This design was run with modified .lib files in place of the original ASAP7 PDK's. Gate delays, capacitances and power were changed (see the excerpt below), so these are not the results of the original ASAP7. The PDK's .lef, .gds and wire RC files are unchanged.

===== config.mk =====
export PLATFORM = asap7
export DESIGN_NAME = fifo_uart_tx_flat
export DESIGN_NICKNAME = d
export VERILOG_FILES = /design/src/rtl/fifo_uart_pkg.sv /design/src/rtl/fifo_uart_tx_if.sv /design/src/rtl/uart_baud_gen.sv /design/src/rtl/fifo_uart_tx.sv /design/src/flat_wrapper.sv
export SDC_FILE = /design/constraint.sdc
export NUM_CORES = 1
export LEC_CHECK = 0
export BUFFER_PORTS_ARGS = -buffer_cell BUFx2_ASAP7_75t_R
export CORE_MARGIN = 1
export CORE_UTILIZATION = 55
export CORNER = WC
export CTS_CLUSTER_DIAMETER = 8
export CTS_CLUSTER_SIZE = 10
export DETAILED_ROUTE_END_ITERATION = 10
export GPL_TIMING_DRIVEN = 1
export PLACE_DENSITY_LB_ADDON = 0.1
export SKIP_CTS_REPAIR_TIMING = 1
export SYNTH_ARGS = -nofsm -noshare
export SYNTH_HDL_FRONTEND = slang
export SYNTH_SLANG_ARGS = --single-unit
export WC_NLDM_LIB_FILES = /design/modified/asap7sc7p5t_AO_RVT_SS_nldm_211120.lib /design/modified/asap7sc7p5t_INVBUF_RVT_SS_nldm_220122.lib /design/modified/asap7sc7p5t_OA_RVT_SS_nldm_211120.lib /design/modified/asap7sc7p5t_SIMPLE_RVT_SS_nldm_211120.lib /design/modified/asap7sc7p5t_SEQ_RVT_SS_nldm_220123.lib

===== constraint.sdc =====
# times in ps, capacitances in fF
create_clock -name clk -period 583 [get_ports clk]
set_input_delay 29.15 -clock clk [delete_from_list [all_inputs] [get_ports clk]]
set_output_delay 29.15 -clock clk [all_outputs]
set_load 0.5 [all_outputs]

===== src/rtl/fifo_uart_pkg.sv =====
// Shared definitions for the FIFO drain UART transmitter: word width,
// frame bit counts and the transmitter state encoding.
package fifo_uart_pkg;

  localparam int DATA_W     = 6;
  localparam int START_BITS = 1;
  localparam int STOP_BITS  = 1;
  localparam int FRAME_BITS = START_BITS + DATA_W + STOP_BITS;

  // Bit index of the last data bit; ends the DATA state.
  localparam logic [2:0] LAST_DATA_BIT = 3'(DATA_W - 1);

  // Transmitter states (3 bits).
  typedef enum logic [2:0] {
    IDLE   = 3'd0,
    POP    = 3'd1,
    LOAD   = 3'd2,
    START  = 3'd3,
    DATA   = 3'd4,
    PARITY = 3'd5,
    STOP   = 3'd6
  } state_e;

  // Plain constants of the same encoding for the state register.
  localparam logic [2:0] ST_IDLE   = IDLE;
  localparam logic [2:0] ST_POP    = POP;
  localparam logic [2:0] ST_LOAD   = LOAD;
  localparam logic [2:0] ST_START  = START;
  localparam logic [2:0] ST_DATA   = DATA;
  localparam logic [2:0] ST_PARITY = PARITY;
  localparam logic [2:0] ST_STOP   = STOP;

  // Clock cycles from the first START cycle through the last STOP cycle.
  function automatic int frame_cycles(input int clks_per_bit, input bit parity_en);
    return (FRAME_BITS + int'(parity_en)) * clks_per_bit;
  endfunction

endpackage


===== src/rtl/fifo_uart_tx_if.sv =====
// Connection between the 6-bit FIFO read side and its UART drain stage.
// master: the FIFO (supplies flag and data, receives pop).
// slave:  the drain stage (consumes flag and data, issues pop).
interface fifo_uart_tx_if;
  import fifo_uart_pkg::*;

  logic              fifo_empty_n;
  logic [DATA_W-1:0] fifo_data;
  logic              fifo_pop;

  modport master (
    output fifo_empty_n,
    output fifo_data,
    input  fifo_pop
  );

  modport slave (
    input  fifo_empty_n,
    input  fifo_data,
    output fifo_pop
  );

endinterface


===== src/rtl/uart_baud_gen.sv =====
// Bit-period timer: counts 0..CLKS_PER_BIT-1 and flags the last cycle of
// each bit period. clear holds the count at 0 so a bit starts aligned.
module uart_baud_gen #(
  parameter int CLKS_PER_BIT = 4
) (
  input  logic clk,
  input  logic reset_n,
  input  logic clear,
  output logic tick
);

  localparam logic [7:0] LAST_CNT = 8'(CLKS_PER_BIT - 1);

  logic [7:0] cnt_q;
  logic [7:0] cnt_d;

  assign tick = (cnt_q == LAST_CNT);

  // Next count: hold at zero while cleared, wrap on the terminal count.
  always_comb begin
    // NOTE: assign every always_comb output on every path (default first)
    // so no latch is inferred.
    cnt_d = cnt_q;
    if (clear) begin
      cnt_d = '0;
    end else if (tick) begin
      cnt_d = '0;
    end else begin
      cnt_d = cnt_q + 8'd1;
    end
  end

  // Count register.
  always_ff @(posedge clk) begin
    // NOTE: reset is synchronous here: it is sampled on the clock edge like
    // any other input, so it only acts while clk is running.
    if (!reset_n) begin
      cnt_q <= '0;
    end else begin
      // NOTE: state registers use non-blocking assignment so every flop
      // samples pre-edge values regardless of block ordering.
      cnt_q <= cnt_d;
    end
  end

endmodule


===== src/rtl/fifo_uart_tx.sv =====
// FIFO drain stage: pops one 6-bit word whenever the FIFO is non-empty and
// transmission is enabled, then sends it as start, 6 data bits LSB first,
// optional even parity, stop. tx, fifo_pop and busy are all registered.
module fifo_uart_tx
  import fifo_uart_pkg::*;
#(
  parameter int CLKS_PER_BIT = 4,
  parameter bit PARITY_EN    = 1'b0
) (
  input  logic                 clk,
  input  logic                 reset_n,
  input  logic                 tx_en,
  fifo_uart_tx_if.slave        fifo,
  output logic                 tx,
  output logic                 busy
);

  logic [2:0]        state_q,   state_d;
  logic [DATA_W-1:0] shift_q,   shift_d;
  logic              parity_q,  parity_d;
  logic [2:0]        bit_cnt_q, bit_cnt_d;
  logic              tx_q,      tx_d;
  logic              pop_q,     pop_d;
  logic              busy_q,    busy_d;

  logic baud_clear;
  logic baud_tick;

  // Bit timer only runs while a frame is on the line; it sits at zero in
  // IDLE/POP/LOAD so START always gets a full bit period.
  assign baud_clear = (state_q == ST_IDLE) || (state_q == ST_POP) ||
                      (state_q == ST_LOAD);

  uart_baud_gen #(
    .CLKS_PER_BIT (CLKS_PER_BIT)
  ) u_baud_gen (
    .clk     (clk),
    .reset_n (reset_n),
    .clear   (baud_clear),
    .tick    (baud_tick)
  );

  // Sequencing: next state, shift register, parity and bit counter.
  always_comb begin
    state_d   = state_q;
    shift_d   = shift_q;
    parity_d  = parity_q;
    bit_cnt_d = bit_cnt_q;

    case (state_q)
      ST_IDLE: begin
        // tx_en and the empty flag only matter here; a frame in flight
        // ignores both.
        if (tx_en && fifo.fifo_empty_n) begin
          state_d = ST_POP;
        end
      end
      ST_POP: begin
        state_d = ST_LOAD;
      end
      ST_LOAD: begin
        // The FIFO presents the popped word one cycle after the pop strobe.
        shift_d   = fifo.fifo_data;
        parity_d  = ^fifo.fifo_data;
        bit_cnt_d = '0;
        state_d   = ST_START;
      end
      ST_START: begin
        if (baud_tick) begin
          bit_cnt_d = '0;
          state_d   = ST_DATA;
        end
      end
      ST_DATA: begin
        if (baud_tick) begin
          shift_d = {1'b0, shift_q[DATA_W-1:1]};
          if (bit_cnt_q == LAST_DATA_BIT) begin
            state_d = PARITY_EN ? ST_PARITY : ST_STOP;
          end else begin
            bit_cnt_d = bit_cnt_q + 3'd1;
          end
        end
      end
      ST_PARITY: begin
        if (baud_tick) begin
          state_d = ST_STOP;
        end
      end
      ST_STOP: begin
        if (baud_tick) begin
          state_d = ST_IDLE;
        end
      end
      default: begin
        state_d = ST_IDLE;
      end
    endcase
  end

  // Output decode from the next state so the pins come straight off flops
  // and change only on bit boundaries.
  always_comb begin
    tx_d = 1'b1;
    case (state_d)
      ST_START:  tx_d = 1'b0;
      ST_DATA:   tx_d = shift_d[0];
      ST_PARITY: tx_d = parity_d;
      default:   tx_d = 1'b1;
    endcase
    pop_d  = (state_d == ST_POP);
    busy_d = (state_d != ST_IDLE);
  end

  // State and output registers; reset drops any word already popped.
  always_ff @(posedge clk) begin
    if (!reset_n) begin
      state_q   <= ST_IDLE;
      shift_q   <= '0;
      parity_q  <= 1'b0;
      bit_cnt_q <= '0;
      tx_q      <= 1'b1;
      pop_q     <= 1'b0;
      busy_q    <= 1'b0;
    end else begin
      state_q   <= state_d;
      shift_q   <= shift_d;
      parity_q  <= parity_d;
      bit_cnt_q <= bit_cnt_d;
      tx_q      <= tx_d;
      pop_q     <= pop_d;
      busy_q    <= busy_d;
    end
  end

  assign tx            = tx_q;
  assign busy          = busy_q;
  assign fifo.fifo_pop = pop_q;

endmodule


===== src/flat_wrapper.sv =====
// flat-port wrapper written by rule: the top's interface ports become plain ports
module fifo_uart_tx_flat import fifo_uart_pkg::*;
#(
  parameter int CLKS_PER_BIT = 4,
  parameter bit PARITY_EN    = 1'b0
)
  (clk, reset_n, tx_en, tx, busy, fifo_fifo_empty_n, fifo_fifo_data, fifo_fifo_pop);
  fifo_uart_tx_if fifo_i ();
  input  logic clk;
  input  logic reset_n;
  input  logic tx_en;
  output logic tx;
  output logic busy;
  input wire logic [$bits(fifo_i.fifo_empty_n)-1:0] fifo_fifo_empty_n;
  input wire logic [$bits(fifo_i.fifo_data)-1:0] fifo_fifo_data;
  output wire logic [$bits(fifo_i.fifo_pop)-1:0] fifo_fifo_pop;
  assign fifo_i.fifo_empty_n = fifo_fifo_empty_n;
  assign fifo_i.fifo_data = fifo_fifo_data;
  assign fifo_fifo_pop = fifo_i.fifo_pop;
  fifo_uart_tx #(.CLKS_PER_BIT(CLKS_PER_BIT), .PARITY_EN(PARITY_EN)) u_core (.clk(clk), .reset_n(reset_n), .tx_en(tx_en), .fifo(fifo_i), .tx(tx), .busy(busy));
endmodule

===== asap7_excerpts/config.mk =====
# From asap7/config.mk (excerpt)
# A value set with ?= is a default, which the design's own settings replace.
export DONT_USE_CELLS          = *x1p*_ASAP7* *xp*_ASAP7*
export DONT_USE_CELLS          += SDF* ICG*
export IO_PLACER_H             ?= M4
export IO_PLACER_V             ?= M5
export MIN_ROUTING_LAYER       ?= M2
export MIN_CLK_ROUTING_LAYER   ?= M4
export MAX_ROUTING_LAYER       ?= M7

===== asap7_excerpts/tech.lef =====
# From asap7/lef/asap7_tech_1x_201209.lef (excerpt)
LAYER M1
  TYPE ROUTING ;
  DIRECTION VERTICAL ;
  PITCH 0.036 ;
  WIDTH 0.018 ;
END M1
LAYER M2
  TYPE ROUTING ;
  DIRECTION HORIZONTAL ;
  WIDTH 0.018 ;
  PITCH 0.045 0.036 ;
END M2
LAYER M3
  TYPE ROUTING ;
  DIRECTION VERTICAL ;
  PITCH 0.036 ;
  WIDTH 0.018 ;
END M3
LAYER M4
  TYPE ROUTING ;
  DIRECTION HORIZONTAL ;
  PITCH 0.048 ;
  WIDTH 0.024 ;
END M4
LAYER M5
  TYPE ROUTING ;
  DIRECTION VERTICAL ;
  PITCH 0.048 ;
  WIDTH 0.024 ;
END M5
LAYER M6
  TYPE ROUTING ;
  DIRECTION HORIZONTAL ;
  PITCH 0.064 ;
  WIDTH 0.032 ;
END M6
LAYER M7
  TYPE ROUTING ;
  DIRECTION VERTICAL ;
  PITCH 0.064 ;
  WIDTH 0.032 ;
  TYPE ROUTING ;
  DIRECTION VERTICAL ;
END M7
# From asap7/lef/asap7sc7p5t_28_R_1x_220121a.lef (excerpt)
SITE asap7sc7p5t
  CLASS CORE ;
  SIZE 0.054 BY 0.270 ;
END asap7sc7p5t

===== asap7_excerpts/setRC.tcl =====
# From asap7/setRC.tcl (excerpt)
# kohm/um and fF/um, for estimates until the routed wires are extracted.
set_layer_rc -layer M2 -resistance 4.62311E-02 -capacitance 1.84542E-01
set_layer_rc -layer M3 -resistance 3.63251E-02 -capacitance 1.53955E-01
set_layer_rc -layer M4 -resistance 2.03083E-02 -capacitance 1.89434E-01
set_layer_rc -layer M5 -resistance 1.93005E-02 -capacitance 1.71593E-01
set_layer_rc -layer M6 -resistance 1.18619E-02 -capacitance 1.76146E-01
set_layer_rc -layer M7 -resistance 1.25311E-02 -capacitance 1.47030E-01
set_wire_rc -signal -resistance 3.23151E-02 -capacitance 1.73323E-01
set_wire_rc -clock -resistance 5.13971E-02 -capacitance 1.44549E-01

===== asap7_excerpts/modified/cells.lib =====
/* modified .lib: these are not the original PDK's values */
/* An excerpt, not the whole library; the values are the modified ones that the flow read. Cells:
   for some kinds of gate, the type with the most instances after synthesis of run 1. It also covers
   part of the worst setup path after synthesis of run 1. Some of that path's arcs have their delay
   table, with only the index points near the path's slews and loads. The other tables are samples,
   cut to their first index points. All files have the units and conditions of the first. Other
   cells, attributes and tables are omitted. */
/* /design/modified/asap7sc7p5t_AO_RVT_SS_nldm_211120.lib (modified) */
library (asap7sc7p5t_AO_RVT_SS_nldm_211120) {
  delay_model : table_lookup;
  capacitive_load_unit (1,ff);
  leakage_power_unit : "1pW";
  time_unit : "1ps";
  voltage_unit : "1V";
  nom_voltage : 0.63;
  lu_table_template (delay_template_7x7_x1) {
    variable_1 : input_net_transition;
    variable_2 : total_output_net_capacitance;
  }
  cell (AO32x1_ASAP7_75t_R) {
    area : 0.11664;
    leakage_power () {
      value : 2516.18;
    }
    pin (Y) {
      direction : output;
      function : "(A1 * A2 * A3) + (B1 * B2)";
      timing () {
        related_pin : "A1";
        timing_sense : positive_unate;
        timing_type : combinational;
        cell_rise (delay_template_7x7_x1) {
          index_1 ("5, 10, 20");
          index_2 ("0.72, 1.44");
          values ( \
            "24.3182, 28.738", \
            "25.3412, 29.7724", \
            "27.6414, 32.0635" \
          );
        }
      }
    }
    pin (A1) {
      direction : input;
      capacitance : 0.611741;
    }
    pin (A2) {
      direction : input;
      capacitance : 0.501539;
    }
    pin (A3) {
      direction : input;
      capacitance : 0.564812;
    }
    pin (B1) {
      direction : input;
      capacitance : 0.544164;
    }
    pin (B2) {
      direction : input;
      capacitance : 0.488753;
    }
  }
}
/* /design/modified/asap7sc7p5t_INVBUF_RVT_SS_nldm_220122.lib (modified) */
library (asap7sc7p5t_INVBUF_RVT_SS_nldm_211120) {
  lu_table_template (delay_template_7x7_x1) {
    variable_1 : input_net_transition;
    variable_2 : total_output_net_capacitance;
  }
  cell (BUFx2_ASAP7_75t_R) {
    area : 0.0729;
    leakage_power () {
      value : 3036.3;
    }
    pin (Y) {
      direction : output;
      function : "A";
      timing () {
        related_pin : "A";
        timing_sense : positive_unate;
        timing_type : combinational;
        cell_rise (delay_template_7x7_x1) {
          index_1 ("5, 10");
          index_2 ("1.44, 2.88, 5.76");
          values ( \
            "33.6818, 40.9926, 54.3243", \
            "36.2998, 43.6433, 56.8378" \
          );
        }
      }
    }
    pin (A) {
      direction : input;
      capacitance : 0.491305;
    }
  }
  cell (INVx1_ASAP7_75t_R) {
    area : 0.04374;
    leakage_power () {
      value : 671.8;
    }
    pin (Y) {
      direction : output;
      function : "!A";
      timing () {
        related_pin : "A";
        timing_sense : negative_unate;
        timing_type : combinational;
        cell_rise (delay_template_7x7_x1) {
          index_1 ("5, 10");
          index_2 ("0.72, 1.44, 2.88");
          values ( \
            "7.05458, 10.3825, 16.9539", \
            "8.3109, 11.6618, 18.2407" \
          );
        }
      }
    }
    pin (A) {
      direction : input;
      capacitance : 0.677156;
    }
  }
}
/* /design/modified/asap7sc7p5t_OA_RVT_SS_nldm_211120.lib (modified) */
library (asap7sc7p5t_OA_RVT_SS_nldm_211120) {
  lu_table_template (delay_template_7x7_x1) {
    variable_1 : input_net_transition;
    variable_2 : total_output_net_capacitance;
  }
  power_lut_template (power_template_7x7_x1) {
    variable_1 : input_transition_time;
    variable_2 : total_output_net_capacitance;
  }
  cell (OA21x2_ASAP7_75t_R) {
    area : 0.10206;
    leakage_power () {
      value : 4617.01;
    }
    pin (Y) {
      direction : output;
      function : "(A1 * B) + (A2 * B)";
      timing () {
        related_pin : "A2";
        timing_sense : positive_unate;
        timing_type : combinational;
        cell_rise (delay_template_7x7_x1) {
          index_1 ("10, 20, 40");
          index_2 ("1.44, 2.88");
          values ( \
            "40.4791, 48.0254", \
            "44.7517, 52.2213", \
            "52.9676, 60.4049" \
          );
        }
      }
      internal_power () {
        related_pin : "B";
        when : "(!A1 * A2)";
        rise_power (power_template_7x7_x1) {
          index_1 ("5, 10");
          index_2 ("1.44, 2.88");
          values ( \
            "0.133524, 0.13939", \
            "0.131656, 0.137315" \
          );
        }
      }
    }
    pin (A1) {
      direction : input;
      capacitance : 0.697687;
    }
    pin (A2) {
      direction : input;
      capacitance : 0.738377;
    }
    pin (B) {
      direction : input;
      capacitance : 0.722987;
    }
  }
  cell (OA31x2_ASAP7_75t_R) {
    area : 0.2187;
    pin (Y) {
      direction : output;
      function : "(A1 * B1) + (A2 * B1) + (A3 * B1)";
      timing () {
        related_pin : "A2";
        timing_sense : positive_unate;
        timing_type : combinational;
        cell_rise (delay_template_7x7_x1) {
          index_1 ("20, 40, 80");
          index_2 ("1.44, 2.88, 5.76");
          values ( \
            "54.3804, 62.4653, 76.207", \
            "63.381, 71.4432, 85.0078", \
            "78.6614, 86.8772, 100.661" \
          );
        }
      }
    }
    pin (A1) {
      direction : input;
      capacitance : 1.11676;
    }
    pin (A2) {
      direction : input;
      capacitance : 1.12256;
    }
    pin (A3) {
      direction : input;
      capacitance : 1.36556;
    }
    pin (B1) {
      direction : input;
      capacitance : 0.633975;
    }
  }
}
/* /design/modified/asap7sc7p5t_SIMPLE_RVT_SS_nldm_211120.lib (modified) */
library (asap7sc7p5t_SIMPLE_RVT_SS_nldm_211120) {
  lu_table_template (delay_template_7x7_x1) {
    variable_1 : input_net_transition;
    variable_2 : total_output_net_capacitance;
  }
  power_lut_template (power_template_7x7_x1) {
    variable_1 : input_transition_time;
    variable_2 : total_output_net_capacitance;
  }
  cell (AND3x1_ASAP7_75t_R) {
    area : 0.08748;
    leakage_power () {
      value : 2020.45;
    }
    pin (Y) {
      direction : output;
      function : "(A * B * C)";
      timing () {
        related_pin : "C";
        timing_sense : positive_unate;
        timing_type : combinational;
        cell_rise (delay_template_7x7_x1) {
          index_1 ("20, 40, 80");
          index_2 ("0.72, 1.44, 2.88");
          values ( \
            "41.2042, 47.6613, 58.9281", \
            "45.3572, 51.8394, 63.083", \
            "52.0753, 58.7391, 70.2842" \
          );
        }
      }
    }
    pin (A) {
      direction : input;
      capacitance : 0.532208;
    }
    pin (B) {
      direction : input;
      capacitance : 0.495799;
    }
    pin (C) {
      direction : input;
      capacitance : 0.495033;
    }
  }
  cell (AND4x2_ASAP7_75t_R) {
    area : 0.11664;
    pin (Y) {
      direction : output;
      function : "(A * B * C * D)";
      timing () {
        related_pin : "C";
        timing_sense : positive_unate;
        timing_type : combinational;
        cell_rise (delay_template_7x7_x1) {
          index_1 ("40, 80");
          index_2 ("2.88, 5.76, 11.52");
          values ( \
            "72.8235, 86.0344, 108.726", \
            "81.0161, 94.2235, 116.963" \
          );
        }
      }
    }
    pin (A) {
      direction : input;
      capacitance : 0.53536;
    }
    pin (B) {
      direction : input;
      capacitance : 0.494841;
    }
    pin (C) {
      direction : input;
      capacitance : 0.491321;
    }
    pin (D) {
      direction : input;
      capacitance : 0.508463;
    }
  }
  cell (AND5x2_ASAP7_75t_R) {
    area : 0.2916;
    pin (Y) {
      direction : output;
      function : "(A * B * C * D * E)";
      timing () {
        related_pin : "B";
        timing_sense : positive_unate;
        timing_type : combinational;
        cell_rise (delay_template_7x7_x1) {
          index_1 ("40, 80");
          index_2 ("5.76, 11.52");
          values ( \
            "83.0893, 105.843", \
            "92.8642, 115.701" \
          );
        }
      }
    }
    pin (A) {
      direction : input;
      capacitance : 0.90289;
    }
    pin (B) {
      direction : input;
      capacitance : 0.85855;
    }
    pin (C) {
      direction : input;
      capacitance : 0.884946;
    }
    pin (D) {
      direction : input;
      capacitance : 0.855525;
    }
    pin (E) {
      direction : input;
      capacitance : 0.842028;
    }
  }
  cell (NAND2x1_ASAP7_75t_R) {
    area : 0.08748;
    leakage_power () {
      value : 1601.24;
    }
    pin (Y) {
      direction : output;
      function : "(!A) + (!B)";
      timing () {
        related_pin : "A";
        timing_sense : negative_unate;
        timing_type : combinational;
        cell_rise (delay_template_7x7_x1) {
          index_1 ("5, 10");
          index_2 ("0.72, 1.44, 2.88");
          values ( \
            "13.1337, 17.2982, 25.4518", \
            "14.5763, 18.7766, 26.964" \
          );
        }
      }
      internal_power () {
        related_pin : "B";
        rise_power (power_template_7x7_x1) {
          index_1 ("5, 10");
          index_2 ("0.72, 1.44");
          values ( \
            "0.148641, 0.15329", \
            "0.142536, 0.148357" \
          );
        }
      }
    }
    pin (A) {
      direction : input;
      capacitance : 1.25786;
    }
    pin (B) {
      direction : input;
      capacitance : 1.25724;
    }
  }
  cell (NOR2x1_ASAP7_75t_R) {
    area : 0.08748;
    leakage_power () {
      value : 1934.12;
    }
    pin (Y) {
      direction : output;
      function : "(!A * !B)";
      timing () {
        related_pin : "A";
        timing_sense : negative_unate;
        timing_type : combinational;
        cell_rise (delay_template_7x7_x1) {
          index_1 ("5, 10");
          index_2 ("0.72, 1.44");
          values ( \
            "11.9924, 15.9915", \
            "13.396, 17.4248" \
          );
        }
      }
    }
    pin (A) {
      direction : input;
      capacitance : 1.13765;
    }
    pin (B) {
      direction : input;
      capacitance : 1.15634;
    }
  }
  cell (OR3x1_ASAP7_75t_R) {
    area : 0.08748;
    leakage_power () {
      value : 1586.3;
    }
    pin (Y) {
      direction : output;
      function : "(A) + (B) + (C)";
      timing () {
        related_pin : "A";
        timing_sense : positive_unate;
        timing_type : combinational;
        cell_rise (delay_template_7x7_x1) {
          index_1 ("5, 10, 20");
          index_2 ("0.72, 1.44");
          values ( \
            "15.7857, 19.7847", \
            "17.2167, 21.2355", \
            "20.0706, 24.0681" \
          );
        }
      }
    }
    pin (A) {
      direction : input;
      capacitance : 0.538195;
    }
    pin (B) {
      direction : input;
      capacitance : 0.500685;
    }
    pin (C) {
      direction : input;
      capacitance : 0.501196;
    }
  }
  cell (XNOR2x2_ASAP7_75t_R) {
    area : 0.16038;
    leakage_power () {
      value : 3739.15;
    }
    pin (Y) {
      direction : output;
      function : "(A * B) + (!A * !B)";
      timing () {
        related_pin : "A";
        timing_sense : positive_unate;
        timing_type : combinational;
        when : "B";
        cell_rise (delay_template_7x7_x1) {
          index_1 ("5, 10");
          index_2 ("1.44, 2.88, 5.76");
          values ( \
            "28.6811, 33.9741, 43.1197", \
            "29.8713, 35.1663, 44.3127" \
          );
        }
      }
    }
    pin (A) {
      direction : input;
      capacitance : 1.17285;
    }
    pin (B) {
      direction : input;
      capacitance : 1.11643;
    }
  }
}
/* /design/modified/asap7sc7p5t_SEQ_RVT_SS_nldm_220123.lib (modified) */
library (asap7sc7p5t_SEQ_RVT_SS_nldm_220123) {
  lu_table_template (delay_template_7x7) {
    variable_1 : input_net_transition;
    variable_2 : total_output_net_capacitance;
  }
  power_lut_template (passive_power_template_7x1) {
    variable_1 : input_transition_time;
  }
  cell (DFFHQNx1_ASAP7_75t_R) {
    area : 0.2916;
    leakage_power () {
      value : 3494.55;
    }
    pin (QN) {
      direction : output;
      function : "IQN";
      timing () {
        related_pin : "CLK";
        timing_sense : non_unate;
        timing_type : rising_edge;
        cell_rise (delay_template_7x7) {
          index_1 ("5, 10");
          index_2 ("1.44, 2.88");
          values ( \
            "66.5852, 77.4707", \
            "68.1528, 79.0434" \
          );
        }
      }
    }
    pin (CLK) {
      direction : input;
      capacitance : 0.5181;
      internal_power () {
        when : "(!D * !QN)";
        fall_power (passive_power_template_7x1) {
          index_1 ("5, 10");
          values ( \
            "0.28432, 0.282995" \
          );
        }
      }
    }
    pin (D) {
      direction : input;
      capacitance : 0.608682;
    }
    ff (IQN,IQNN) {
      clocked_on : "CLK";
      next_state : "!D";
    }
  }
}

Results with the modified .lib:
-- After elaboration in Yosys (flattened, before gate mapping)
Index checks and enable logic that the tools add are counted.
W data, S select, Z words.
- register bits: 24
- reduce and logical (&&, ||, !) cells: 11
- muxes and demuxes: 15
- equality and inequality tests: 15
- $add $sub $neg: 2
- bitwise logic cells: 1
- operators with widths (operator ; count):
    $mux W3 ; 9
    $pmux W3 S7 ; 1
    $eq A3 B3 Y1 const B ; 6
    $pmux W6 S2 ; 1
    $eq A3 B2 Y1 const B ; 3
    $pmux W3 S3 ; 1
    $add A8 B1 Y8 const B ; 1
    $eq A8 B2 Y1 const B ; 1
    $eq A3 B1 Y1 const B ; 2
    $mux W6 ; 1
    $reduce_bool A3 Y1 ; 2
    $reduce_xor A6 Y1 ; 1
    $ne A2 B1 Y1 const B ; 2
    $reduce_and A4 Y1 ; 1
    $add A3 B1 Y3 const B ; 1
    $logic_not A3 Y1 ; 1
    $pmux W1 S3 ; 1
    $reduce_or A3 Y1 ; 1
    $logic_or A1 B1 Y1 ; 2
    $ne A2 B2 Y1 const B ; 1
    $reduce_and A2 Y1 ; 1
    $reduce_bool A2 Y1 ; 1
    $logic_and A1 B1 Y1 ; 1
    $mux W1 ; 1
    $not A1 Y1 ; 1

-- Depth between registers and ports, before layout
Gate-level depths: netlist of run 1.
- depth after elaboration: 6
- depth in mapped cells: 8
- depth with buffers taken out: 6

-- Hierarchy
A second synthesis of run 1 with hierarchy kept.
- cell total of the unflattened synthesis: 153
- area total of the unflattened synthesis: 19.698 µm²
- modules (own cells, without submodules) (module ; cells each ; times used ; area an instance (µm²)):
    fifo_uart_tx ; 116 ; 1 ; 14.493
    uart_baud_gen ; 37 ; 1 ; 5.205

-- Least setup slack after synthesis of run 1
Ideal clock, no wire load.
- path type: reg2reg
- start point: register u_core.u_baud_gen.cnt_q[4]
- end point: register u_core.bit_cnt_q[2]
- buffers on the path: 0
- setup slack: 114.4 ps
- arrival time: 442.6 ps
- setup time: 26.0 ps
- data required time: 557.0 ps
- stages on the path, launching flop included: 7
- cells stage by stage: DFFHQNx1 AND4x2 AND5x2 OA31x2 AND3x1 OA21x2 OA21x2
- word-level cells in the longest chain between the ends: 3
- elaborated cells between the ends (all ways): 4
- ends and longest elaborated chain (what ; line ; source):
    from (decl) ; uart_baud_gen.sv:14 ; logic [7:0] cnt_q;
    from (signal assigned) ; uart_baud_gen.sv:42 ; cnt_q <= cnt_d;
    $eq A8 B2 Y1 (*) ; uart_baud_gen.sv:17 ; assign tick = (cnt_q == LAST_CNT);
    $ne A2 B1 Y1 (no source line) ; - ;
    $reduce_and A4 Y1 (no source line) (*) ; - ;
    to (signal assigned) ; fifo_uart_tx.sv:128 ; bit_cnt_q <= bit_cnt_d;
    to (decl) ; fifo_uart_tx.sv:21 ; logic [2:0] bit_cnt_q, bit_cnt_d;
Every way passes the cells marked *; elsewhere a longest branch is shown, timed or not.
A chain may end at the register's enable or synchronous reset.

-- Worst setup path in the final report of run 1
- start point: register u_core.state_q[1]
- end point: register u_core.bit_cnt_q[2]
- word-level cells in the longest chain between the ends: 3
- elaborated cells between the ends (all ways): 9
- ends and longest elaborated chain (what ; line ; source):
    from (decl) ; fifo_uart_tx.sv:18 ; logic [2:0] state_q, state_d;
    from (signal assigned) ; fifo_uart_tx.sv:125 ; state_q <= state_d;
    $eq A3 B3 Y1 / $eq A3 B2 Y1 (equally long branches) ; fifo_uart_tx.sv:50 ; case (state_q)
    $ne A2 B1 Y1 (no source line), or another cell as far along ; - ;
    $reduce_and A4 Y1 (no source line) ; - ;
Parallel ways exist; a longest one is shown, timed or not.

-- Use of the excerpt's cells after synthesis of run 1
- instances and area (cell type ; count ; area of all instances (µm²)):
    DFFHQNx1 ; 24 ; 6.998
    INVx1 ; 15 ; 0.656
    NAND2x1 ; 12 ; 1.050
    NOR2x1 ; 12 ; 1.050
    OA21x2 ; 11 ; 1.123
    AND3x1 ; 9 ; 0.787
    OR3x1 ; 8 ; 0.700
    BUFx2 ; 6 ; 0.437
    XNOR2x2 ; 5 ; 0.802
    AO32x1 ; 5 ; 0.583
    AND4x2 ; 2 ; 0.233
    AND5x2 ; 1 ; 0.292
    OA31x2 ; 1 ; 0.219
    other types (19) ; 38 ; 4.534
    all cells ; 149 ; 19.464

-- Cell delays on the worst setup path before layout of run 1
Ideal clock, no wire load.
- path type: reg2reg
- clock arrival at the launching flip-flop: 0.0 ps
- arc by arc (cell type ; timing arc ; edge in and out ; input transition (ps) ; load capacitance (fF) ; cell delay (ps) ; arrival at the output (ps)):
    DFFHQNx1 ; CLK to QN ; rise to rise ; 0.0 ; 2.78 ; 75.2 ; 75.2
    AND4x2 ; C to Y ; rise to rise ; 50.0 ; 3.45 ; 77.5 ; 152.6
    AND5x2 ; B to Y ; rise to rise ; 45.0 ; 3.43 ; 75.1 ; 227.7
    OA31x2 ; A2 to Y ; rise to rise ; 43.3 ; 5.15 ; 83.4 ; 311.1
    AND3x1 ; C to Y ; rise to rise ; 60.3 ; 0.74 ; 48.9 ; 360.1
    OA21x2 ; A2 to Y ; rise to rise ; 23.5 ; 0.74 ; 42.6 ; 402.6
    OA21x2 ; A2 to Y ; rise to rise ; 18.8 ; 0.61 ; 39.9 ; 442.6
- arrival time: 442.6 ps
- data required time: 557.0 ps
- setup slack: 114.4 ps

Results with the modified .lib:
==> impl_metrics.toml, run 1 <==
[yosys]
ys_seq_elements = 24
synth-xor-area-share_pct = 6.592
synth-seq-area-share_pct = 35.96
synth_area_per_cell_sq_um = 0.1306
synth_top_area_share_pct = 35.96
yosysTopAreaCell = "DFFHQNx1"
syn_area_sq_um = 19.46
synth_nets = 159
synthTopCellsByArea = "DFFHQNx1, OA21x2, NAND2x1, NOR2x1, XNOR2x2"
synthAdderAreaFrac_pct = 0
synth_cells = 149
yosys_warnings = 1
synth_comb_area_leader = "simple AND/OR/NAND/NOR gates"
ys.flop_type = "DFFHQNx1"
ys_types = 32
async_flop_share_pct = 0
synth_compound_area_share_pct = 17.53
synthSimpleGateAreaFrac_pct = 32.36

[clocking]
h-tree-depth = 1
clk_pin_slew_ps = 101
clkLatencyLatePin_ps = 110
numCtsBuffers = 3
cts_max_path_buffers = 2
cts-root-buf = "BUFx2"
cts_tree = "done"
cts_sinks = 24

[min_path]
min_from = "reset_n"
min_to = "u_core.busy$_SDFF_PN0_"
hold_depth = 3
hp-class = "input port to flip-flop"

[floorplanning]
core_sq_um = 33.37
die-area_sq_um = 63.17
die_w_microns = 7.948
initial_utilization_pct = 58.32
row_count = 21
pin_count = 13
die_h_microns = 7.948

[global_routing]
grt_util_m4_pct = 2.391
m2_usage_pct = 14.54
grt_max_degree = 17
grt.busiest_layer = "M2"
grt_usage_pct = 6.518
grt_pass1_wl_microns = 513
overflow = 0
grt_pass1_vias = 1210
grt_util_m3_pct = 13.24

[setup_path]
rr_worst_depth = 6
critPathRequiredTime_ps = 673
path_class = "flip-flop to flip-flop"
end_kind = "flip-flop"
worstReg2RegStart = "u_core.state_q[1]$_SDFF_PN0_"
arrival_ps = 602
reg2reg_setup_slack_ps = 71
cp-start-kind = "flip-flop"
reg2reg_to = "u_core.bit_cnt_q[2]$_SDFFE_PN0P_"
cp_max_fo = 8

[drt]
drt_wl_total_microns = 317
viasPerCell = 6.162
wl_per_cell_microns = 1.510
drcViolationCount = 0
wl_m4_microns = 30
drt_iter0_markers = 41
m2_length_microns = 126
route.m3.wl_microns = 154
num_vias = 1294
firstDrtPassIters = 2
ant_nets = 0

[power_and_ir_drop]
ir_drop_v = 0.003735
fin_total_pwr_uw = 71.67
p_leak_nw = 393.0
p_per_area_nw_per_um2 = 3241

[sta]
rsz0062_at_grt = "false"
maxSlewHeadroom_pct = 53.78
drv_slew = 0
hold_viol = 0
setup_viol = 0
fin_setup_tns_ps = 0
fin_crit_ps = 511.6
fin_ws_ps = 71.37
min_period_over_period_pct = 87.76
finClkSkew_ps = 10.90
worst_pin_slew_ps = 147.9
fmax_mhz = 1955

[final_layout]
final_cell_mix = "BUFx2, DFFHQNx1, INVx1"
syn2layout_area_growth_pct = 13.63
num-fill-cells = 182
final_core_util_pct = 66.27
final_common_cell = "BUFx2"
drive_gt1_share_pct = 38.69
final_cell_area_sq_um = 22.12
num_antenna_cells = 0
nets = 179

[run]
max-cap-violations = 0

[place]
dp_hpwl_microns = 232.4
dp_worst_setup_slack_ps = 91.64
placed_cell_area_sq_um = 20.83
port_buffers = 12
gp_congestion = 0.4682

[outcome]
status = "completed"
critical path, cell delays in order (launching register included):
cell	delay, ps
DFFHQNx1	132
AND2x4	57
AND5x2	80
OA31x2	89
AND3x1	50
OA21x2	43
OA21x2	41
stage by stage:
| stage | hold slack [ps] | cells |
|---|---|---|
| 2_1_floorplan | 41.53 | 149 |
| 3_3_place_gp | 88.75 | 195 |
| 3_5_place_dp | 83.75 | 195 |
| 4_1_cts | -44.14 | 199 |
| 5_1_grt | 6.816 | 210 |
| 6_report | 6.111 | 210 |
cell type report:
| cell class | instances | area (sq um) | area share, % |
|---|---|---|---|
| Multi-Input combinational cell | 101 | 10.99 | 49.70 |
| Sequential cell | 24 | 6.998 | 31.64 |
| Timing Repair Buffer | 24 | 1.764 | 7.976 |
| Tap cell | 42 | 1.225 | 5.537 |
| Inverter | 15 | 0.6561 | 2.966 |
| Clock buffer | 4 | 0.4811 | 2.175 |
cells by family (layout without fill, tap and decap cells):
| family | count (synthesis) | count (layout) |
|---|---|---|
| buf+inv | 24 | 43 |
| simple gates | 63 | 63 |
| flops | 24 | 24 |
| xor+xnor | 8 | 8 |
| compound gates | 30 | 30 |
state kept, by name, indices dropped and copies added, names as in the netlist:
register / flops
u_core.busy: 1
u_core.tx: 1
u_core.fifo.fifo_pop: 1
u_core.parity_q: 1
u_core.state_q: 3
u_core.u_baud_gen.cnt_q: 8
u_core.bit_cnt_q: 3
u_core.shift_q: 6
worst max path at each step:
| stage | endpoint | slack, ps | startpoint | depth (start not counted) |
|---|---|---|---|---|
| final | u_core.bit_cnt_q[2]$_SDFFE_PN0P_ | 71 | u_core.state_q[1]$_SDFF_PN0_ | 6 |
| after global routing | u_core.bit_cnt_q[2]$_SDFFE_PN0P_ | 59 | u_core.state_q[1]$_SDFF_PN0_ | 6 |
| after CTS | u_core.bit_cnt_q[2]$_SDFFE_PN0P_ | 71 | u_core.state_q[1]$_SDFF_PN0_ | 6 |
| after detailed placement | u_core.bit_cnt_q[2]$_SDFFE_PN0P_ | 92 | u_core.state_q[1]$_SDFF_PN0_ | 6 |
| after global placement | u_core.bit_cnt_q[2]$_SDFFE_PN0P_ | 101 | u_core.state_q[1]$_SDFF_PN0_ | 6 |
| after floorplan | u_core.bit_cnt_q[2]$_SDFFE_PN0P_ | 114 | u_core.u_baud_gen.cnt_q[4]$_SDFF_PP0_ | 6 |
synth_stat cells (3+ instances only):
master / count
AOI21x1: 5
DFFHQNx1: 24
BUFx2: 6
OR3x1: 8
AO32x1: 5
INVx1: 15
XNOR2x2: 5
NOR2x1: 12
AND2x2: 5
XOR2x2: 3
OA211x2: 3
NAND2x1: 12
OA21x2: 11
AND3x1: 9
routing by layer:
layer  vias up  share of wire, %
M5           0               1.9
M7           -                 0
M1         547                 -
M3          59                49
M2         679                40
M4           9               9.5
M6           0                 0
report_power, final:
group | switching [mW] | internal (mW) | total (mW)
sequential | 0.00264 | 0.0268 | 0.0295
combinational | 0.0114 | 0.0100 | 0.0217
clock | 0.0133 | 0.00707 | 0.0204
Power figures use the tool's default switching activity.
==> inputs of run 2 (changes only) <==
--- a/config.mk
+++ b/config.mk
@@ -5,6 +5,7 @@
 export SDC_FILE = /design/constraint.sdc
 export NUM_CORES = 1
 export LEC_CHECK = 0
+export ABC_AREA = 1
 export BUFFER_PORTS_ARGS = -buffer_cell BUFx2_ASAP7_75t_R
 export CORE_MARGIN = 1
 export CORE_UTILIZATION = 55
Results with the modified .lib:
==> run 2 against run 1 <==
  * Setup slack better by 110 ps
  * Area after synthesis is 13% higher
  * Clock power hardly changed
  * Sequential share of layout area is 3.8 points lower
  * Global-route usage is 0.36 points lower
  * Power is 2.9% lower
  * Highest routed layer unchanged
==> impl_metrics.toml, run 2 <==
[outcome]
status = "completed"

[setup_path]
path_common_cell = "NOR2x2"
cp_max_fo = 7
end_kind = "flip-flop"
reg2reg_to = "u_core.bit_cnt_q[0]$_SDFFE_PN0P_"
worstReg2RegStart = "u_core.state_q[1]$_SDFF_PN0_"
worst-path-buf-inv = 1
cpPeakStageDelay_ps = 132
rr_worst_depth = 7
crit_chain = "NAND2x2, NOR2x2, INVx4, NOR2x2, AO21x2, AND2x4, AOI211x1"
cp-start-kind = "flip-flop"
path_class = "flip-flop to flip-flop"
arrival_ps = 490
reg2reg_setup_slack_ps = 180
cp_slowest_cell = "DFFHQNx1"
critPathRequiredTime_ps = 670
cpLargestDelayFamily = "simple AND/OR/NAND/NOR gates"

[sta]
maxSlewHeadroom_pct = 32.52
rsz0062_at_grt = "false"
drv_slew = 0
fmax_mhz = 2481
fin_ws_ps = 180.0
finClkSkew_ps = 12.75
hold_viol = 0
worst_hold_slack_ps = 25.65
min_period_over_period_pct = 69.12
fin_setup_tns_ps = 0
worst_pin_slew_ps = 215.9
setup_viol = 0
fin_crit_ps = 403.0

[power_and_ir_drop]
fin_total_pwr_uw = 69.59
p_clk_share_pct = 29.2
p_switching_uw = 28.25
power.internal_uw = 40.94
p_per_area_nw_per_um2 = 2772
ir_drop_v = 0.001048
p_leak_nw = 397.5
combPwrFrac_pct = 30.3
p_seq_share_pct = 40.5
switching_share_pct = 40.60

[final_layout]
num_antenna_cells = 0
drive_gt1_share_pct = 29.21
final_common_cell = "BUFx2"
max_flop_register = "u_core.u_baud_gen.cnt_q"
top_regs = "u_core.u_baud_gen.cnt_q (8), u_core.shift_q (6)"
stdcell_count = 248
final_core_util_pct = 64.54
nets = 213
final_cell_area_sq_um = 25.11
final_cell_mix = "BUFx2, AOI21x1, NAND2x1"
syn2layout_area_growth_pct = 13.81
largest_register_ffs = 8

[drt]
wl_m4_microns = 18
viasPerCell = 5.774
route.m3.wl_microns = 144
drt_wl_total_microns = 319
ant_nets = 0
maxUsedRoutingLayer = "M5"
drcViolationCount = 0
m2_length_microns = 147
firstDrtPassIters = 2
drt_iter0_markers = 15
num_vias = 1432
wl_per_cell_microns = 1.286

[yosys]
yosysTopAreaCell = "DFFHQNx1"
syn_area_sq_um = 22.06
ys_seq_elements = 24
synth-seq-area-share_pct = 31.73
yosys_warnings = 1
synth_nets = 185
synth_area_per_cell_sq_um = 0.1261
ys.flop_type = "DFFHQNx1"
yosys-top-cells-count = "AOI21x1, NAND2x1, DFFHQNx1, INVx1, NOR2x1"
synth_top_area_share_pct = 31.73
ys_types = 27
synth_cells = 175
synth.most_common_cell = "AOI21x1"
async_flop_share_pct = 0
synthTopCellsByArea = "DFFHQNx1, AOI21x1, NAND2x1, INVx1, NOR2x1"

[floorplanning]
initial_utilization_pct = 56.71
row_count = 23
core_sq_um = 38.90
die_h_microns = 8.333
die_w_microns = 8.333
pin_count = 13
die-area_sq_um = 69.44

[clocking]
cts-root-buf = "BUFx2"
cts_sinks = 24
clk_pin_slew_ps = 102
numCtsBuffers = 3
clkLatencyLatePin_ps = 110
cts_tree = "done"
h-tree-depth = 1
cts_max_path_buffers = 2

[place]
dp_hpwl_microns = 254
dp_worst_setup_slack_ps = 199.3
placed_cell_area_sq_um = 23.39
port_buffers = 12
gp_congestion = 0.4976
dp.cells = 227

[global_routing]
grt_max_degree = 15
grt_usage_pct = 6.156
grt_pass1_vias = 1298
grt_pass1_wl_microns = 552
overflow = 0

[run]
max-cap-violations = 0

[min_path]
hold_depth = 5
min_to = "u_core.shift_q[0]$_SDFF_PN0_"
min_from = "fifo_fifo_data[0]"
hp-class = "input port to flip-flop"
## run 2: logic make-up after synthesis
| group | synth area share (%) |
|---|---|
| AO/OA/AOI/OAI | 23.79 |
| buffers and inverters | 10.24 |
| XOR/XNOR | 5.816 |
| flip-flops | 31.73 |
| AND/OR/NAND/NOR | 28.42 |
## run 2: worst max-delay path by stage
| stage | startpoint | to | slack (ps) | depth (start not counted) |
|---|---|---|---|---|
| floorplan | u_core.state_q[1]$_SDFF_PN0_ | u_core.bit_cnt_q[0]$_SDFFE_PN0P_ | 206 | 9 |
| global placement | u_core.u_baud_gen.cnt_q[4]$_SDFF_PP0_ | u_core.tx$_SDFF_PN1_ | 202 | 9 |
| detailed placement | u_core.u_baud_gen.cnt_q[0]$_SDFF_PP0_ | u_core.tx$_SDFF_PN1_ | 199 | 10 |
| CTS | u_core.state_q[1]$_SDFF_PN0_ | u_core.bit_cnt_q[0]$_SDFFE_PN0P_ | 181 | 7 |
| global route | u_core.state_q[1]$_SDFF_PN0_ | u_core.bit_cnt_q[0]$_SDFFE_PN0P_ | 165 | 7 |
| finish | u_core.state_q[1]$_SDFF_PN0_ | u_core.bit_cnt_q[0]$_SDFFE_PN0P_ | 180 | 7 |
## run 2: power groups by stage
stage | sequential (mW) | clock (mW) | combinational (mW)
3_3_place_gp | 0.0290 | 0 | 0.0199
5_1_grt | 0.0284 | 0.0219 | 0.0222
4_1_cts | 0.0282 | 0.0208 | 0.0201
6_report | 0.0282 | 0.0203 | 0.0211
2_1_floorplan | 0.0281 | 0 | 0.0194
3_5_place_dp | 0.0291 | 0 | 0.0201
## run 2: area by class of cell
class | count | area, sq um
clock buffer | 4 | 0.4811
fill | 213 | 13.79
inverter | 29 | 1.371
multi-input combinational | 116 | 12.80
sequential | 24 | 6.998
tap | 46 | 1.341
timing repair buffer | 29 | 2.114
## run 2: metal layers
metal	track usage, %	vias to the layer above
M7	0	-
M6	0	0
M5	1.906	0
M4	1.694	8
M3	11.60	45
M2	14.84	763
M1	-	616
## run 2: worst min-delay path: stages
cell	delay, ps
BUFx2	32
BUFx2	42
AND2x2	36
AOI21x1	15
AOI21x1	12
==> inputs of run 3 (changes only) <==
--- a/config.mk
+++ b/config.mk
@@ -8,7 +8,7 @@
 export ABC_AREA = 1
 export BUFFER_PORTS_ARGS = -buffer_cell BUFx2_ASAP7_75t_R
 export CORE_MARGIN = 1
-export CORE_UTILIZATION = 55
+export CORE_UTILIZATION = 54
 export CORNER = WC
 export CTS_CLUSTER_DIAMETER = 8
 export CTS_CLUSTER_SIZE = 10
==> constraint.sdc (replaced) <==
# times in ps, capacitances in fF
create_clock -name clk -period 320 [get_ports clk]
set_input_delay 16 -clock clk [delete_from_list [all_inputs] [get_ports clk]]
set_output_delay 16 -clock clk [all_outputs]
set_load 0.5 [all_outputs]
Results with the modified .lib:
==> run 3 against run 2 <==
  * The run now ends with negative setup slack unresolved
  * Power increased by 81%
  * Wire length up 12%
  * Clock skew decreased by 1.1 ps
  * Core utilization is 6.5 points higher
  * Flip-flop and latch count is the same
  * Clock-buffer cell count stayed put
  * Critical path type unchanged
  * Critical endpoint is now u_core.shift_q[2]$_SDFFE_PN0P_
  * Largest cell class unchanged
==> impl_metrics.toml, run 3 (synthesis results as in run 2) <==
[place]
port_buffers = 12
dp_hpwl_microns = 285.2
dp.cells = 254
placed_cell_area_sq_um = 26.00
gp_congestion = 0.4922

[drt]
route.m3.wl_microns = 178
wl_m4_microns = 18
num_vias = 1551
wl_per_cell_microns = 1.281
ant_nets = 0
firstDrtPassIters = 2
drt_wl_total_microns = 356
viasPerCell = 5.579
drcViolationCount = 0
drt_iter0_markers = 7
m2_length_microns = 152

[final_layout]
final_cell_area_sq_um = 27.89
final_common_cell = "BUFx2"
stdcell_count = 278
final_core_util_pct = 71.09
syn2layout_area_growth_pct = 26.43
num_antenna_cells = 0
max_flop_register = "u_core.u_baud_gen.cnt_q"
largest_register_ffs = 8
final_cell_mix = "BUFx2, AOI21x1, BUFx3"
top_regs = "u_core.u_baud_gen.cnt_q (8), u_core.shift_q (6)"
nets = 243
drive_gt1_share_pct = 40.09

[setup_path]
critPathRequiredTime_ps = 408
worstSetupStartpoint = "u_core.u_baud_gen.cnt_q[3]$_SDFF_PP0_"
reg2reg_to = "u_core.shift_q[2]$_SDFFE_PN0P_"
arrival_ps = 449
setup.worst_path.end = "u_core.shift_q[2]$_SDFFE_PN0P_"
end_kind = "flip-flop"
cp-start-kind = "flip-flop"
path_class = "flip-flop to flip-flop"
cp_max_fo = 6
reg2reg_setup_slack_ps = -42
worstReg2RegStart = "u_core.u_baud_gen.cnt_q[3]$_SDFF_PP0_"
rr_worst_depth = 8

[sta]
min_period_over_period_pct = 113.0
finClkSkew_ps = 11.64
worst_hold_slack_ps = 14.78
rsz0062_at_grt = "true"
fin_crit_ps = 361.5
fmax_mhz = 2766
fin_setup_tns_ps = -573.0
maxSlewHeadroom_pct = 68.67
worst_pin_slew_ps = 100.3
hold_viol = 0
setup_viol = 20
drv_slew = 0
fin_ws_ps = -41.53

[floorplanning]
initial_utilization_pct = 56.23
die_h_microns = 8.391
die-area_sq_um = 70.41
row_count = 23
pin_count = 13
core_sq_um = 39.23
die_w_microns = 8.391

[global_routing]
grt_usage_pct = 6.394
overflow = 0
grt_pass1_vias = 1423
grt_max_degree = 14
grt_pass1_wl_microns = 580

[power_and_ir_drop]
p_per_area_nw_per_um2 = 4513
ir_drop_v = 0.002001
p_leak_nw = 517.7

[outcome]
status = "complete, but fails checks"
violations = "negative setup slack"

[clocking]
cts-root-buf = "BUFx2"
cts_tree = "done"
h-tree-depth = 1
cts_sinks = 24
clk_pin_slew_ps = 99
cts_max_path_buffers = 2
clkLatencyLatePin_ps = 108
numCtsBuffers = 3

[min_path]
hp-class = "input port to flip-flop"

[run]
max-cap-violations = 0
[run 3: final cells by class]
cell class                 instances  area [sq um]
clock buffer                       4        0.3645
tap                               46         1.341
multi-input combinational        116         12.89
fill                             204         11.34
inverter                          29         1.385
sequential                        24         7.013
timing repair buffer              59         4.899
[run 3: routing by layer]
layer	global-route usage [%]	vias to the layer above	share of wire [%]
M1	-	676	-
M2	15.53	824	43
M3	12.49	44	50
M4	1.561	7	5.1
M5	1.575	0	1.7
M6	0	0	0
M7	0	-	0
[run 3: report_power, final]
group          switching (mW)  internal [mW]  total [mW]
logic                  0.0255         0.0167      0.0426
registers             0.00298         0.0478      0.0509
clock network          0.0235        0.00888      0.0324
total                  0.0519         0.0734       0.126
[run 3: per-stage QoR]
stage / worst slack (ps) / power [mW]
floorplan: -56.52 / 0.08630
global placement: -27.63 / 0.09249
detailed placement: -28.85 / 0.09296
CTS: -50.05 / 0.1243
global route: -52.10 / 0.1311
finish: -41.53 / 0.1259
[run 3: critical path, cell delays in order, from the launching register on]
cell      delay, ps
DFFHQNx1        110
NAND2x1          40
NOR2x2           29
NAND2x2          32
INVx3            21
AOI21x1          23
BUFx6f           51
NAND2x1          18
AOI21x1          14
[run 3: worst min path at each step]
| stage | startpoint | endpoint | cells past startpoint |
|---|---|---|---|
| final | fifo_fifo_data[0] | u_core.shift_q[0]$_SDFF_PN0_ | 5 |
| after global routing | fifo_fifo_data[0] | u_core.shift_q[0]$_SDFF_PN0_ | 5 |
| after CTS | fifo_fifo_data[1] | u_core.shift_q[1]$_SDFFE_PN0P_ | 3 |
| after detailed placement | fifo_fifo_data[1] | u_core.shift_q[1]$_SDFFE_PN0P_ | 3 |
| after global placement | fifo_fifo_data[1] | u_core.shift_q[1]$_SDFFE_PN0P_ | 3 |
| after floorplan | fifo_fifo_data[5] | u_core.shift_q[5]$_SDFFE_PN0P_ | 2 |
